<file path="config.mk">
export PLATFORM = asap7
export DESIGN_NAME = mem_io_bridge_flat
export DESIGN_NICKNAME = d
export VERILOG_FILES = /design/src/rtl/mem_io_bridge_if.sv /design/src/rtl/mem_io_bridge.sv /design/src/flat_wrapper.sv
export SDC_FILE = /design/constraint.sdc
export NUM_CORES = 1
export LEC_CHECK = 0
export BUFFER_PORTS_ARGS = -buffer_cell BUFx4_ASAP7_75t_R
export CORE_MARGIN = 2
export CORE_UTILIZATION = 35
export CORNER = TC
export CTS_CLUSTER_SIZE = 20
export DETAILED_ROUTE_END_ITERATION = 10
export GPL_TIMING_DRIVEN = 1
export HOLD_SLACK_MARGIN = 3.0
export PLACE_DENSITY = 0.55
export SYNTH_ARGS = -nofsm -noshare
export SYNTH_HDL_FRONTEND = slang
export SYNTH_SLANG_ARGS = --single-unit
</file>
<file path="constraint.sdc">
# times in ps, capacitances in fF
create_clock -name clk_in -period 400 [get_ports clk_in]
set_input_delay 80 -clock clk_in [delete_from_list [all_inputs] [get_ports clk_in]]
set_output_delay 80 -clock clk_in [all_outputs]
set_load 0.5 [all_outputs]
</file>
<file path="src/rtl/mem_io_bridge_if.sv">
// CPU byte-bus bundle between the CPU core and mem_io_bridge.
// master: CPU side (drives address/write/data, receives read data and run enable).
// slave:  bridge side.
interface mem_io_bridge_if;
  logic [31:0] cpu_a;
  logic        cpu_wr;
  logic [7:0]  cpu_dout;
  logic [7:0]  cpu_din;
  logic        cpu_rdy;

  modport master (
    output cpu_a,
    output cpu_wr,
    output cpu_dout,
    input  cpu_din,
    input  cpu_rdy
  );

  modport slave (
    input  cpu_a,
    input  cpu_wr,
    input  cpu_dout,
    output cpu_din,
    output cpu_rdy
  );
endinterface

</file>
<file path="src/rtl/mem_io_bridge.sv">
// mem_io_bridge: decodes CPU byte-bus cycles to the 128 KB synchronous RAM or
// to the IO space at cpu_a[17:16]==2'b11. IO space holds the UART TX FIFO
// (0x30000 write), RX read port (0x30000 read), stop handshake (0x30004 write)
// and, when IO_CYCLE_COUNTER_EN is defined, the free-running cycle counter
// with its byte snapshot (0x30004..0x30007 read). Without the macro those
// reads return 0x00. cpu_rdy stalls the CPU whenever a cycle cannot be served.
module mem_io_bridge #(
  parameter int unsigned TX_FIFO_DEPTH = 16
) (
  input  logic                  clk_in,
  input  logic                  rst_in,
  mem_io_bridge_if.slave        cpu,
  output logic                  ram_en,
  output logic                  ram_wr,
  output logic [16:0]           ram_a,
  output logic [7:0]            ram_wdata,
  input  logic [7:0]            ram_rdata,
  output logic [7:0]            tx_data,
  output logic                  tx_valid,
  input  logic                  tx_ready,
  input  logic [7:0]            rx_data,
  input  logic                  rx_valid,
  output logic                  rx_pop,
  output logic                  program_done
);

  localparam int unsigned AW = (TX_FIFO_DEPTH > 1) ? $clog2(TX_FIFO_DEPTH) : 1;
  localparam int unsigned CW = AW + 1;

  typedef enum logic [1:0] {
    ST_RUN,
    ST_STOP,
    ST_DONE
  } stop_state_t;

  stop_state_t   state;
  logic [AW-1:0] wr_ptr;
  logic [AW-1:0] rd_ptr;
  logic [CW-1:0] tx_count;
  logic [7:0]    tx_mem [TX_FIFO_DEPTH];

  logic          accept;
  logic          is_io;
  logic [15:0]   io_off;
  logic          io_rd;
  logic          io_wr;
  logic          tx_push;
  logic          tx_pop;
  logic          stop_req;
  logic [7:0]    push_data;
  logic [7:0]    io_rd_val;
  logic          sel_ram_q;
  logic [7:0]    io_q;
  logic          unused_addr;

`ifdef IO_CYCLE_COUNTER_EN
  logic [31:0]   cycle_cnt;
  logic [31:0]   snap;
`endif

  assign unused_addr = ^cpu.cpu_a[31:18];

  // Run enable: low in reset, once stop is requested, or while the FIFO is full.
  assign cpu.cpu_rdy = rst_in & (state == ST_RUN) & (tx_count < CW'(TX_FIFO_DEPTH));
  assign accept      = cpu.cpu_rdy;

  assign is_io  = (cpu.cpu_a[17:16] == 2'b11);
  assign io_off = cpu.cpu_a[15:0];
  assign io_rd  = accept & is_io & ~cpu.cpu_wr;
  assign io_wr  = accept & is_io & cpu.cpu_wr;

  assign ram_en    = accept & ~is_io;
  assign ram_wr    = ram_en & cpu.cpu_wr;
  assign ram_a     = ram_en ? cpu.cpu_a[16:0] : '0;
  assign ram_wdata = ram_en ? cpu.cpu_dout : '0;

  assign stop_req  = io_wr & (io_off == 16'h0004);
  assign tx_push   = (io_wr & (io_off == 16'h0000) & (cpu.cpu_dout != 8'h00)) | stop_req;
  assign push_data = stop_req ? 8'h00 : cpu.cpu_dout;
  assign tx_valid  = (tx_count != '0);
  assign tx_pop    = tx_valid & tx_ready;
  assign tx_data   = tx_mem[rd_ptr];

  assign rx_pop = io_rd & (io_off == 16'h0000) & rx_valid;

  // IO read mux for the current bus cycle.
  always_comb begin
    io_rd_val = '0;
    case (io_off)
      16'h0000: io_rd_val = rx_valid ? rx_data : 8'h00;
`ifdef IO_CYCLE_COUNTER_EN
      16'h0004: io_rd_val = cycle_cnt[7:0];
      16'h0005: io_rd_val = snap[15:8];
      16'h0006: io_rd_val = snap[23:16];
      16'h0007: io_rd_val = snap[31:24];
`endif
      default:  io_rd_val = '0;
    endcase
  end

  // FIFO storage; contents need no reset because tx_count gates visibility.
  always_ff @(posedge clk_in) begin
    if (tx_push) begin
      tx_mem[wr_ptr] <= push_data;
    end
  end

  // FIFO pointers and occupancy; power-of-two depth lets pointers wrap naturally.
  always_ff @(posedge clk_in or negedge rst_in) begin
    if (!rst_in) begin
      wr_ptr   <= '0;
      rd_ptr   <= '0;
      tx_count <= '0;
    end else begin
      if (tx_push) wr_ptr <= wr_ptr + 1'b1;
      if (tx_pop)  rd_ptr <= rd_ptr + 1'b1;
      case ({tx_push, tx_pop})
        2'b10:   tx_count <= tx_count + 1'b1;
        2'b01:   tx_count <= tx_count - 1'b1;
        default: tx_count <= tx_count;
      endcase
    end
  end

  // Stop handshake: sticky stop request, done once the FIFO has drained.
  always_ff @(posedge clk_in or negedge rst_in) begin
    if (!rst_in) begin
      state        <= ST_RUN;
      program_done <= 1'b0;
    end else begin
      case (state)
        ST_RUN:  if (stop_req) state <= ST_STOP;
        ST_STOP: if (tx_count == '0) begin
                   state        <= ST_DONE;
                   program_done <= 1'b1;
                 end
        ST_DONE: state <= ST_DONE;
        default: state <= ST_RUN;
      endcase
    end
  end

  // Read return path: remembers the source of the last accepted read.
  always_ff @(posedge clk_in or negedge rst_in) begin
    if (!rst_in) begin
      sel_ram_q <= 1'b0;
      io_q      <= '0;
    end else if (accept) begin
      if (!cpu.cpu_wr) begin
        sel_ram_q <= ~is_io;
        io_q      <= is_io ? io_rd_val : 8'h00;
      end else begin
        sel_ram_q <= 1'b0;
        io_q      <= '0;
      end
    end
  end

  assign cpu.cpu_din = sel_ram_q ? ram_rdata : io_q;

`ifdef IO_CYCLE_COUNTER_EN
  // Free-running cycle counter; a read of 0x30004 freezes it into snap so the
  // upper bytes read afterwards belong to the same sample.
  always_ff @(posedge clk_in or negedge rst_in) begin
    if (!rst_in) begin
      cycle_cnt <= '0;
      snap      <= '0;
    end else begin
      cycle_cnt <= cycle_cnt + 32'd1;
      if (io_rd && (io_off == 16'h0004)) begin
        snap <= cycle_cnt;
      end
    end
  end
`endif

endmodule
</file>
<file path="src/flat_wrapper.sv">
// flat-port wrapper written by rule: the top's interface ports become plain ports
module mem_io_bridge_flat 
#(
  parameter int unsigned TX_FIFO_DEPTH = 16
)
  (clk_in, rst_in, ram_en, ram_wr, ram_a, ram_wdata, ram_rdata, tx_data, tx_valid, tx_ready, rx_data, rx_valid, rx_pop, program_done, cpu_cpu_a, cpu_cpu_wr, cpu_cpu_dout, cpu_cpu_din, cpu_cpu_rdy);
  mem_io_bridge_if cpu_i ();
  input  logic clk_in;
  input  logic rst_in;
  output logic ram_en;
  output logic ram_wr;
  output logic [16:0] ram_a;
  output logic [7:0] ram_wdata;
  input  logic [7:0] ram_rdata;
  output logic [7:0] tx_data;
  output logic tx_valid;
  input  logic tx_ready;
  input  logic [7:0] rx_data;
  input  logic rx_valid;
  output logic rx_pop;
  output logic program_done;
  input wire logic [$bits(cpu_i.cpu_a)-1:0] cpu_cpu_a;
  input wire logic [$bits(cpu_i.cpu_wr)-1:0] cpu_cpu_wr;
  input wire logic [$bits(cpu_i.cpu_dout)-1:0] cpu_cpu_dout;
  output wire logic [$bits(cpu_i.cpu_din)-1:0] cpu_cpu_din;
  output wire logic [$bits(cpu_i.cpu_rdy)-1:0] cpu_cpu_rdy;
  assign cpu_i.cpu_a = cpu_cpu_a;
  assign cpu_i.cpu_wr = cpu_cpu_wr;
  assign cpu_i.cpu_dout = cpu_cpu_dout;
  assign cpu_cpu_din = cpu_i.cpu_din;
  assign cpu_cpu_rdy = cpu_i.cpu_rdy;
  mem_io_bridge #(.TX_FIFO_DEPTH(TX_FIFO_DEPTH)) u_core (.clk_in(clk_in), .rst_in(rst_in), .cpu(cpu_i), .ram_en(ram_en), .ram_wr(ram_wr), .ram_a(ram_a), .ram_wdata(ram_wdata), .ram_rdata(ram_rdata), .tx_data(tx_data), .tx_valid(tx_valid), .tx_ready(tx_ready), .rx_data(rx_data), .rx_valid(rx_valid), .rx_pop(rx_pop), .program_done(program_done));
endmodule
</file>
==> metrics.md, run 1 <==
| Metric | Value |
|---|---|
| Status | `complete, but fails checks` |
| Failing checks | `negative setup slack` |
| I/O pins | `108` |
| Clock buffer depth | `2` |
| Most common cell after layout, fill and taps aside | `OA21x2` |
| M4 routed WL | `296 um` |
| Most used cell, CP | `AO21x1` |
| WP data required | `320 ps` |
| # diodes | `0` |
| Total number of vias | `8565` |
| Largest net degree at the start of global routing | `41` |
| M2 Wirelength | `1216 um` |
| Largest stage delay, worst path | `59 ps` |
| Count of unique library cells instantiated by Yosys | `29` |
| Max Cap Viol | `0` |
| Worst VDD drop | `3.993 mV` |
| Final WS setup | `-37.59 ps` |
| Core Area | `329.2 sq um` |
| Crit Path Class | `register to primary output` |
| Routed len/inst | `2.423 um` |
| Synth Cell Area | `117.0 sq um` |
| Clock Latency Late Sink | `85 ps` |
| Worst Setup EP | `tx_data[6]` |
| Share of layout cells above drive strength 1 | `45.22%` |
| Syn Inst Count | `932` |
| Most frequent cells in the layout | `OA21x2 (142), NAND2x1 (138), DFFHQNx1 (128)` |
| Final setup viols | `8` |
| Hold Path Class | `input pin to async pin` |
| Reg-to-Reg End | `u_core.tx_count[4]$_DFFE_PN0P_` |
| PwrDens | `12280 nW/um^2` |
| Yosys reg bits | `153` |
| Vias per cell | `7.138` |
| Die Y | `22.28 um` |
| Top Family by Delay on Critical Path | `compound AO/OA/AOI/OAI gates` |
| Clk slew on worst S/H paths | `17 ps` |
| Total Routing Usage GR | `6.943%` |
| Critical Path AT | `358 ps` |
| Hold Vio Cnt, Final | `0` |
| Max Fclk | `2.285 GHz` |
| Fin. max-slew vios | `0` |
| WP depth | `8` |
| CP Launch Point | `u_core.rd_ptr[0]$_DFFE_PN0P_` |
| Crit Path Max Fanout | `13` |
| Hold WS | `10.91 ps` |
| Area Overhead vs Synth | `18.14%` |
| Fin crit period | `437.6 ps` |
| Avg Inst Size Synth | `0.1255 sq um` |
| Post-DRT Antenna Nets | `0` |
| Reg2reg setup slack | `43 ps` |
| Clk_skew | `5.473 ps` |
| Cts hold-fix bufs | `0` |
| CTS Buf Count | `17` |
| Cell Rows | `67` |
| HPWL after DPL | `1936 um` |
| Yosys warnings | `1` |
| Nets | `1115` |
| DRT Wirelength | `2908 um` |
| Least-Margin Pin Slew | `148.5 ps` |
| I/O Buffers | `93` |
| DRC | `0` |
| Clk sink count | `153` |
| Rel. slew slack | `53.59%` |
| Endpoint type of the worst setup path | `primary output` |
| Unrepaired setup endpoints after global routing | `true` |
| Highest routed layer | `M6` |
| Die area | `496.4 sq um` |
| Overall Power | `1.697 mW` |
| Reg2reg start | `u_core.tx_count[4]$_DFFE_PN0P_` |
| Vias in the first global route | `7771` |
| DR iter-0 viols | `168` |
| Routability cong. | `0.5748` |
| Reg2Reg Depth | `10` |
| Pre-CTS setup slack | `-0.7350 ps` |
| M3 wire len | `1310 um` |
| Crit path cell chain | `BUFx6f > BUFx16f > NAND2x1 > OA211x2 > AO21x1 > OA21x2 > AO21x1 > BUFx4` |
| Leak pwr | `140.7 nW` |
| Clk root buf | `BUFx4` |
| Grt total ovfl | `0` |
| Global-route wire length before repair | `4354 um` |
| Initial core utilization | `35.53%` |
| Drt pass-1 iters | `4` |
| Slowest CP cell | `DFFASRHQNx1` |
| WP buf/inv | `3` |
| Seq/Total Area, Yosys | `40.01%` |
| Width of the die | `22.28 um` |
| CTS tree | `done` |
| Tcrit/Tclk final | `109.4%` |
| Worst setup SP type | `register` |
| CTS H-Tree Depth | `4` |
## kinds of logic after synthesis
logic type / share of synthesized area, %
adders and majority gates: 0.1745
DFF: 40.01
buffers and inverters: 8.277
AOI/OAI and AO/OA: 22.24
and+or+nand+nor: 28.02
other: 0.03740
xor gates and xnor gates: 1.234
## worst min-delay path by stage
| stage | cells past startpoint | start | slack [ps] | to |
|---|---|---|---|---|
| final | 2 | rst_in | 11 | u_core.state[0]$_DFFE_PN0P_ |
| after global routing | 2 | rst_in | 6 | u_core.state[0]$_DFFE_PN0P_ |
| after CTS | 2 | rst_in | 8 | u_core.state[0]$_DFFE_PN0P_ |
| after detailed placement | 2 | u_core.tx_mem[14][0]$_DFFE_PP_ | 65 | u_core.tx_mem[14][0]$_DFFE_PP_ |
| after global placement | 2 | u_core.tx_mem[14][0]$_DFFE_PP_ | 64 | u_core.tx_mem[14][0]$_DFFE_PP_ |
| after floorplan | 0 | rst_in | 59 | u_core.io_q[0]$_DFFE_PN0P_ |
## synth_stat cells (all sizes together)
master | count | share of area (%)
BUF | 70 | 4.9
NOR2 | 14 | 1.0
NOR3 | 2 | 0.27
OR2 | 72 | 5.4
DFFASRHQN | 25 | 8.1
DFFHQN | 128 | 32
AND5 | 12 | 1.2
AND2 | 13 | 0.97
XOR2 | 1 | 0.14
INV | 91 | 3.4
XNOR2 | 8 | 1.1
OR5 | 13 | 1.3
FA | 1 | 0.17
AND3 | 44 | 3.3
OA21 | 142 | 12
AND4 | 1 | 0.087
OAI21 | 13 | 1.3
OR3 | 32 | 2.4
NAND2 | 139 | 10
AO21 | 32 | 2.4
OA31 | 2 | 0.37
TIEHI | 1 | 0.037
AOI21 | 1 | 0.10
OR4 | 18 | 1.6
OA211 | 57 | 5.7
## layout make-up
class	count	area (sq um)
tie cells	25	1.094
inverters	91	3.995
repair buffers	148	15.53
well taps	134	3.907
flip-flops and latches	153	46.80
clock buffers	25	5.482
multi-input cells	617	60.43
fillers	1654	191.0
clock inverters	7	0.9331
## what timing repair did
action / 4_1_cts / 5_1_grt
setup buffers: 8 / 0
gates cloned: 5 / 0
setup endpoints to repair: 38 / 8
gates resized for setup: 24 / 0
## per-layer routing
layer,up-vias,track usage [%]
M7,-,0
M6,0,0.2084
M5,8,1.656
M4,74,3.478
M3,394,12.98
M2,4732,15.68
M1,3357,-
## metrics by stage
step	cell area [sq um]	TNS (ps)	utilization, %	instances
2_1_floorplan	118.0	-0.6571	-	956
3_3_place_gp	129.6	-2.364	39.37	1155
3_5_place_dp	129.6	-0.7350	39.37	1155
4_1_cts	138.2	-288.1	41.97	1200
5_1_grt	138.2	-383.2	41.97	1200
6_report	138.2	-288.6	41.97	1200
## report_power, final
part / internal [mW] / total, mW / leakage, nW / switching, mW
registers: 0.465 / 0.480 / 31.6 / 0.0154
logic: 0.388 / 0.723 / 99.8 / 0.335
clock network: 0.298 / 0.494 / 9.21 / 0.196
total: 1.15 / 1.70 / 141 / 0.546
## registers in the layout, summed over array words and instances (netlist names)
name	flops
u_core.sel_ram_q	1
u_core.tx_mem	128
u_core.rd_ptr	4
u_core.wr_ptr	4
u_core.tx_count	5
u_core.state	2
u_core.program_done	1
u_core.io_q	8
No activity file was read; power rests on OpenSTA's default activity.
==> run 2, diff against run 1 <==
CORE_ASPECT_RATIO = 0.9   (was unset)
==> run 2 against run 1 <==
- the flow still finishes with violations (negative setup slack)
- routed wire length up 2.6%
- register-to-register slack worse by 17 ps
- sequential cell count is the same
- total power up 3.6%
- sequential power barely moved
- die area hardly changed
- via count up 1.7%
- clock power down 6.1%
- critical endpoint unchanged
==> metrics.md, run 2 (synthesized netlist as in run 1, its figures left out) <==
| Metric | Value |
|---|---|
| Crit Path Max Fanout | `6` |
| Crit Path Class | `register to primary output` |
| Core Area | `326.1 sq um` |
| Largest stage delay, worst path | `65 ps` |
| Status | `complete, but fails checks` |
| Initial core utilization | `35.87%` |
| PwrDens | `12500 nW/um^2` |
| Global-route wire length before repair | `4412 um` |
| Endpoint type of the worst setup path | `primary output` |
| Slowest CP cell | `DFFASRHQNx1` |
| Clk root buf | `BUFx4` |
| Top Family by Delay on Critical Path | `buffers and inverters` |
| Tcrit/Tclk final | `111.9%` |
| CTS Buf Count | `17` |
| Fin crit period | `447.4 ps` |
| Critical Path AT | `367 ps` |
| Largest net degree at the start of global routing | `38` |
| I/O Buffers | `93` |
| I/O pins | `108` |
| Most frequent cells in the layout | `OA21x2 (142), NAND2x1 (130), DFFHQNx1 (128)` |
| Clk sink count | `153` |
| Unrepaired setup endpoints after global routing | `true` |
| Final setup viols | `8` |
| Crit path cell chain | `BUFx6f > BUFx12f > BUFx16f > NAND2x2 > OA211x2 > OR3x1 > OA21x2 > AO21x1 > BUFx4f` |
| Area Overhead vs Synth | `20.23%` |
| Drt pass-1 iters | `4` |
| Worst setup SP type | `register` |
| Hold WS | `14.09 ps` |
| Largest Register | `u_core.tx_mem` |
| Largest registers | `u_core.tx_mem (128), u_core.io_q (8), u_core.tx_count (5)` |
| Fin. max-slew vios | `0` |
| Cell Rows | `63` |
| DRC | `0` |
| WP buf/inv | `4` |
| Overall Power | `1.758 mW` |
| Clock Latency Late Sink | `85 ps` |
| Max Fclk | `2.235 GHz` |
| Max FFs per register | `128` |
| DRT Wirelength | `2985 um` |
| # diodes | `0` |
| Total Routing Usage GR | `7.186%` |
| WP data required | `320 ps` |
| CTS H-Tree Depth | `4` |
| Hold Path Class | `input pin to async pin` |
| Most common cell after layout, fill and taps aside | `OA21x2` |
| Die Y | `21.34 um` |
| Hold Vio Cnt, Final | `0` |
| Vias in the first global route | `7660` |
| FILL cells | `1659` |
| Clk slew on worst S/H paths | `17 ps` |
| Clock buffer depth | `2` |
| Max Cap Viol | `0` |
| Final WS setup | `-47.42 ps` |
| Routed len/inst | `2.496 um` |
| Worst VDD drop | `4.196 mV` |
| Post-DRT Antenna Nets | `0` |
| Width of the die | `23.27 um` |
| Routability cong. | `0.5689` |
| Nets | `1119` |
| Total number of vias | `8712` |
| CTS tree | `done` |
| Clk_skew | `4.922 ps` |
| Vias per cell | `7.284` |
| Die area | `496.6 sq um` |
| Share of layout cells above drive strength 1 | `46.26%` |
| Grt total ovfl | `0` |
| Failing checks | `negative setup slack` |
| Least-Margin Pin Slew | `92.98 ps` |
| Rel. slew slack | `70.94%` |
| HPWL after DPL | `1954 um` |
| Leak pwr | `143.5 nW` |
| DR iter-0 viols | `202` |
[run 2: stage by stage]
step	worst slack (ps)	cells	area (sq um)	setup TNS, ps	utilization [%]
after floorplan	-0.6571	956	118.0	-0.6571	-
after global placement	-2.923	1146	129.4	-13.89	39.69
after detailed placement	-3.791	1146	129.4	-15.50	39.69
after CTS	-47.38	1195	140.3	-339.4	43.02
after global routing	-62.92	1196	140.6	-462.5	43.13
final	-47.42	1196	140.6	-333.8	43.13
[run 2: path summary, 6_finish.rpt]
check / from / to / slack, ps / depth (start not counted)
max: u_core.rd_ptr[0]$_DFFE_PN0P_ / tx_data[6] / -47 / 9
min: rst_in / u_core.state[1]$_DFFE_PN0P_ / 14 / 2
max reg2reg: u_core.tx_count[4]$_DFFE_PN0P_ / u_core.tx_mem[13][0]$_DFFE_PP_ / 26 / 7
min reg2reg: u_core.tx_mem[14][0]$_DFFE_PP_ / u_core.tx_mem[14][0]$_DFFE_PP_ / 65 / 2
max in group asynchronous: rst_in / u_core.io_q[0]$_DFFE_PN0P_ / 358 / 2
min in group clk_in: rx_data[1] / u_core.io_q[1]$_DFFE_PN0P_ / 22 / 2
[run 2: final cells by class]
cell class	count	area [sq um]	area share, %
Tap cell	126	3.674	2.613
Clock buffer	22	4.636	3.297
Tie cell	25	1.094	0.7776
Timing Repair Buffer	152	17.60	12.51
Inverter	91	4.010	2.851
Sequential cell	153	46.80	33.28
Multi-Input combinational cell	617	60.90	43.31
Clock inverter	10	1.910	1.358
[run 2: routing by layer]
layer	wire [um]	vias to the layer above	GRT usage (%)
M1	-	3365	-
M6	0	0	0
M2	1266	4844	17.36
M5	67	2	1.619
M4	374	73	4.266
M3	1275	428	12.25
M7	0	-	0
[run 2: what timing repair did]
action	CTS	global route
pin swaps	20	15
endpoints found under the setup margin	36	42
setup buffers	7	0
gates cloned	10	1
gates resized for setup	34	5
hold buffers	0	0
[run 2: report_power, final]
| group | switching, mW | internal [mW] | total, mW | leakage [nW] |
|---|---|---|---|---|
| logic | 0.361 | 0.453 | 0.814 | 103 |
| registers | 0.0152 | 0.464 | 0.480 | 31.6 |
| clock network | 0.205 | 0.259 | 0.464 | 8.40 |
